===== src/rtl/ask4_sym_rcv.sv =====
// 4-ASK receive symbol recovery: phase pick, tracked-reference slicer, block statistics.
// Define SYM_RCV_ERR_AVG_EN to build the signed error-mean (DC bias) monitor.
module ask4_sym_rcv #(
    parameter int unsigned        ACC_LOG2 = 18,
    parameter logic signed [17:0] REF_INIT = 18'sd32768
) (
    input  logic               sys_clk,
    input  logic               reset,
    input  logic               sam_clk_en,
    input  logic               sym_clk_en,
    input  logic signed [17:0] dv_in,
    input  logic [1:0]         phase_sel,
    output logic [1:0]         sym_out,
    output logic               sym_valid,
    output logic signed [17:0] error,
    output logic signed [17:0] ref_lvl,
    output logic [35:0]        err_sq_avg,
    output logic signed [17:0] err_avg,
    output logic               stats_valid
);

    localparam int unsigned MAG_W = 18 + ACC_LOG2;
    localparam int unsigned SQ_W  = 36 + ACC_LOG2;
    localparam logic signed [17:0] DV_MIN = {1'b1, {17{1'b0}}};
    localparam logic signed [17:0] DV_MAX = {1'b0, {17{1'b1}}};

    typedef enum logic [1:0] {
        SYM_M3 = 2'b00,
        SYM_M1 = 2'b01,
        SYM_P1 = 2'b10,
        SYM_P3 = 2'b11
    } sym_e;

    logic signed [17:0]  d1_q, d2_q, d3_q;
    logic signed [17:0]  dec_var_q;
    logic                s1_q;
    sym_e                sym_q;
    logic                sym_valid_q;
    logic signed [17:0]  err_q;
    logic signed [17:0]  ref_q;
    logic [35:0]         sq_avg_q;
    logic                stats_valid_q;
    logic [MAG_W-1:0]    mag_acc_q;
    logic [SQ_W-1:0]     sq_acc_q;
    logic [ACC_LOG2-1:0] sym_cnt_q;

    logic signed [17:0]  tap_sel;
    sym_e                sym_d;
    logic signed [19:0]  dv20, r20, half20, lvl20, diff20;
    logic signed [17:0]  err_d;
    logic [17:0]         mag_d;
    logic [35:0]         err_ext, err_sq_d;
    logic [MAG_W-1:0]    mag_sum;
    logic [SQ_W-1:0]     sq_sum;
    logic                block_end;

    // Pre-shift tap values: the sample being shifted in this cycle is tap 0.
    always_comb begin
        // NOTE: default first so every path assigns tap_sel and no latch is inferred.
        tap_sel = dv_in;
        case (phase_sel)
            2'd1:    tap_sel = d1_q;
            2'd2:    tap_sel = d2_q;
            2'd3:    tap_sel = d3_q;
            default: tap_sel = dv_in;
        endcase
    end

    always_comb begin
        dv20   = {{2{dec_var_q[17]}}, dec_var_q};
        r20    = {{2{ref_q[17]}}, ref_q};
        half20 = r20 >>> 1;
        sym_d  = SYM_M3;
        lvl20  = -(r20 + half20);
        if (dv20 >= r20) begin
            sym_d = SYM_P3;
            lvl20 = r20 + half20;
        end else if (dv20 >= 20'sd0) begin
            sym_d = SYM_P1;
            lvl20 = half20;
        end else if (dv20 >= -r20) begin
            sym_d = SYM_M1;
            lvl20 = -half20;
        end
        diff20 = dv20 - lvl20;
        if (diff20 > 20'sd131071) begin
            err_d = DV_MAX;
        end else if (diff20 < -20'sd131072) begin
            err_d = DV_MIN;
        end else begin
            err_d = diff20[17:0];
        end
    end

    // |dv| with the most negative code clipped to full scale.
    always_comb begin
        if (dec_var_q == DV_MIN) begin
            mag_d = 18'(DV_MAX);
        end else if (dec_var_q[17]) begin
            mag_d = 18'(-dec_var_q);
        end else begin
            mag_d = 18'(dec_var_q);
        end
        err_ext   = {{18{err_d[17]}}, err_d};
        err_sq_d  = err_ext * err_ext;
        mag_sum   = mag_acc_q + {{ACC_LOG2{1'b0}}, mag_d};
        sq_sum    = sq_acc_q + {{ACC_LOG2{1'b0}}, err_sq_d};
        block_end = (sym_cnt_q == '1);
    end

    always_ff @(posedge sys_clk) begin
        if (reset) begin
            d1_q          <= '0;
            d2_q          <= '0;
            d3_q          <= '0;
            dec_var_q     <= '0;
            s1_q          <= 1'b0;
            sym_q         <= SYM_M3;
            sym_valid_q   <= 1'b0;
            err_q         <= '0;
            ref_q         <= REF_INIT;
            sq_avg_q      <= '0;
            stats_valid_q <= 1'b0;
            mag_acc_q     <= '0;
            sq_acc_q      <= '0;
            sym_cnt_q     <= '0;
        end else begin
            // NOTE: non-blocking so the delay line shifts and taps read pre-shift values.
            if (sam_clk_en) begin
                d1_q <= dv_in;
                d2_q <= d1_q;
                d3_q <= d2_q;
            end
            if (sym_clk_en) begin
                dec_var_q <= tap_sel;
            end
            s1_q          <= sym_clk_en;
            sym_valid_q   <= s1_q;
            stats_valid_q <= s1_q && block_end;
            if (s1_q) begin
                sym_q     <= sym_d;
                err_q     <= err_d;
                sym_cnt_q <= sym_cnt_q + ACC_LOG2'(1);
                if (block_end) begin
                    ref_q     <= 18'(mag_sum >> ACC_LOG2);
                    sq_avg_q  <= 36'(sq_sum >> ACC_LOG2);
                    mag_acc_q <= '0;
                    sq_acc_q  <= '0;
                end else begin
                    mag_acc_q <= mag_sum;
                    sq_acc_q  <= sq_sum;
                end
            end
        end
    end

`ifdef SYM_RCV_ERR_AVG_EN
    logic signed [MAG_W-1:0] err_acc_q;
    logic signed [MAG_W-1:0] err_sum;
    logic signed [17:0]      err_avg_q;

    assign err_sum = err_acc_q + {{ACC_LOG2{err_d[17]}}, err_d};

    always_ff @(posedge sys_clk) begin
        if (reset) begin
            err_acc_q <= '0;
            err_avg_q <= '0;
        end else if (s1_q) begin
            if (block_end) begin
                err_avg_q <= 18'(err_sum >>> ACC_LOG2);
                err_acc_q <= '0;
            end else begin
                err_acc_q <= err_sum;
            end
        end
    end

    assign err_avg = err_avg_q;
`else
    assign err_avg = '0;
`endif

    assign sym_out     = sym_q;
    assign sym_valid   = sym_valid_q;
    assign error       = err_q;
    assign ref_lvl     = ref_q;
    assign err_sq_avg  = sq_avg_q;
    assign stats_valid = stats_valid_q;

endmodule


===== config.mk =====
export PLATFORM = asap7
export DESIGN_NAME = ask4_sym_rcv
export DESIGN_NICKNAME = d
export VERILOG_FILES = /design/src/rtl/ask4_sym_rcv.sv
export SDC_FILE = /design/constraint.sdc
export NUM_CORES = 2
export LEC_CHECK = 0
export ABC_AREA = 1
export BUFFER_PORTS_ARGS = -buffer_cell BUFx2_ASAP7_75t_R
export CORE_MARGIN = 3
export CORE_UTILIZATION = 55
export CORNER = BC
export DETAILED_ROUTE_END_ITERATION = 8
export GPL_TIMING_DRIVEN = 0
export PLACE_DENSITY = 0.74
export SYNTH_ARGS = -nofsm -noshare
export SYNTH_HDL_FRONTEND = slang
export SYNTH_SLANG_ARGS = --single-unit

===== constraint.sdc =====
# times in ps, capacitances in fF
create_clock -name sys_clk -period 2060 [get_ports sys_clk]
set_input_delay 0 -clock sys_clk [delete_from_list [all_inputs] [get_ports sys_clk]]
set_output_delay 0 -clock sys_clk [all_outputs]
set_load 3 [all_outputs]

==> metrics.txt <==
critical path class reg2reg; most used cell along the critical path NAND2x1; Final Cycle Share between 70% and 80%; clock tree buffer depth 3; unrepaired setup endpoints after global routing false; post_cts resized 0; net total in the final layout around 4600; CTS tree done; asr flop ratio synth 0%; Root Buffer BUFx8; sequential area share after synthesis between 10% and 20%; pin count of the biggest net entering global routing 25; Placed Cells 4430; DIE HEIGHT between 30 and 40 µm; Top FF cell, synth DFFHQNx1; r2r setup slk about 430 ps; R2R cell count 72; Clock Latency Late Sink 70 ps; initial drt markers 632; FF+latch count, synth between 200 and 300; M3 wire length roughly 5500 µm; Worst Path Required 2114 ps; post-route ant nets 0; vias in the first global route 30300; most common cell after layout, fill and taps aside INVx1; Worst Hold End dec_var_q[5]$_SDFFE_PP0P_; core area 814 µm²; total track usage 10.5%; Reg2Reg Launch Point ref_lvl[3]$_SDFFE_PP0P_; most frequent cells in the layout 818 x INVx1, 394 x NOR2x1, 363 x BUFx2; # IOs approximately 120; Hold Path Class in2reg; setup_tns 0 ps; WL M2 3720 µm; Final HPWL DP 8800 µm; Post-Route WL ~11000 µm; Crit. Startpoint ref_lvl[3]$_SDFFE_PP0P_; Yosys Warn Count 1; first-pass GRT wire length 16200 µm; DR WL M4 1240 µm; setup repair bufs after CTS 0; Chip Width 34.8 µm; Post-Syn Area 455 µm²; synthesis-to-layout area growth 6.86%; MaxCap Viol Count 0; GRT overflow 0; Yosys cell types 49; final setup vio count 0; worst-path fanout max 10; port bufs 96; slowest stage delay, CP 58 ps; pins over their slew limit 0; Worst setup SP type register; min cycle time layout roughly 1600 ps; first-pass detailed-route iteration total 6; CP max stage cell FAx1; H-tree Lvls 1; Post-route DRC 0; std cell rows about 110; Worst-Margin Slew about 110 ps; clock sink count 257; placer congestion estimate 0.628; Post-Syn Instances 4054; Fin. Hold Viols 0; f_max 612 MHz; max_slew headroom between 60% and 70%; Max Clock Skew 7.59 ps; Routed wire per std cell 2.33 µm; share of layout cells above drive strength 1 33.7%; hold path start sym_clk_en; CP Capture Type register; pre-CTS WS 438 ps; routed via count 33300; die area roughly 1200 µm²; Hold-fix buffers, CTS 116; crit path DAT around 1700 ps; reg2reg end sq_acc_q[41]$_SDFFE_PP0P_; Layout Cells excl Fill 4575; result of the run complete, no violations; clock slew at reported path FFs 15 ps; CTS Buf Count 17; Starting Density 55.8%; PnR worst setup slack 425 ps; Core Util, Final between 50% and 60%; Diodes inserted 0; worst hold path cell count 6; Mapped Avg Cell Area 0.112 µm²; post-DR vias/cell 7.27
## per-stage QoR
stage | hold slack, ps | cell area [µm²]
floorplan | 5.12 | 455
global placement | 18.2 | 470
finish | 4.11 | 486
detailed placement | 18.2 | 470
global route | 1.74 | 486
CTS | 0.665 | 486
## synth_stat cells (6+ instances only)
cell type / number / area, µm²
INVx1: 818 / 35.8
NOR2x1: 394 / 34.5
XOR2x2: 326 / 52.3
AND2x2: 300 / 26.2
NAND2x1: 269 / 23.5
DFFHQNx1: 257 / 74.9
FAx1: 235 / 48.0
OA21x2: 212 / 21.6
AO21x1: 185 / 16.2
AOI21x1: 181 / 21.1
OAI21x1: 175 / 20.4
BUFx2: 151 / 11.0
AND3x1: 93 / 8.14
AO32x1: 50 / 5.83
XNOR2x2: 50 / 8.02
AO22x1: 46 / 6.04
NAND3x1: 41 / 6.58
AO221x1: 31 / 4.52
MAJx2: 31 / 4.07
NAND2x2: 27 / 3.94
NOR3x1: 27 / 4.33
INVx2: 21 / 1.22
OA211x2: 18 / 2.10
NOR2x2: 17 / 2.48
OR2x2: 17 / 1.49
BUFx6f: 10 / 1.46
BUFx3: 9 / 0.787
AND4x1: 7 / 0.714
OR4x1: 7 / 0.714
AOI22x1: 6 / 0.875
## critical path, delay by kind of cell, from the launching register on
| family | cells | cell delay, ps |
|---|---|---|
| AND/OR/NAND/NOR | 30 | 523 |
| AO/OA/AOI/OAI | 19 | 414 |
| adder cells (fa/ha/maj) | 6 | 243 |
| buffers and inverters | 12 | 217 |
| XOR/XNOR | 5 | 142 |
| flip-flops | 1 | 56 |
## sequential cells by signal, summed over array words and instances (netlist names)
name         count
err_sq_avg      36
d3_q            18
dec_var_q       18
d2_q            18
stats_valid      1
sym_cnt_q       18
error           18
sym_valid        1
ref_lvl         18
s1_q             1
sq_acc_q        54
sym_out          2
mag_acc_q       36
d1_q            18
## area by class of cell
| cell class | instances | area [µm²] |
|---|---|---|
| tap | 263 | 7.67 |
| clock buffer | 21 | 6.12 |
| clock inverter | 8 | 1.20 |
| multi-input combinational | 2775 | 328 |
| sequential | 257 | 74.9 |
| tie | 18 | 0.787 |
| fill | 4474 | 329 |
| inverter | 843 | 37.3 |
| timing repair buffer | 212 | 15.5 |
| buffer | 178 | 14.2 |
## how the worst max path moves through the flow
stage | to | slack [ps] | cells after the start
after floorplan | sq_acc_q[38]$_SDFFE_PP0P_ | 569 | 78
after global placement | sq_acc_q[38]$_SDFFE_PP0P_ | 446 | 73
after detailed placement | sq_acc_q[38]$_SDFFE_PP0P_ | 438 | 73
after CTS | sq_acc_q[41]$_SDFFE_PP0P_ | 433 | 72
after global routing | sq_acc_q[41]$_SDFFE_PP0P_ | 365 | 72
final | sq_acc_q[41]$_SDFFE_PP0P_ | 425 | 72
## layer usage
metal	GRT usage [%]	share of wire, %	up-vias
M1	-	-	12600
M5	1.28	2.1	2
M2	23.5	35	18500
M6	0	0.0094	0
M4	2.46	12	196
M3	22.9	51	2003
M7	0	0	-
## logic make-up (layout without fill, tap and decap cells)
family | Yosys count | count (layout) | synth area share (%)
compound gates | 918 | 918 | 22.2
xor+xnor | 378 | 378 | 13.3
fa+ha+maj | 266 | 266 | 11.4
buf+inv | 1021 | 1262 | 11.3
flops | 257 | 257 | 16.5
other cells | 1 | 18 | 0.00962
simple gates | 1213 | 1213 | 25.2
Power is not shown: default switching activity piles up to over one toggle a cycle in this logic, so the estimate is an artifact.
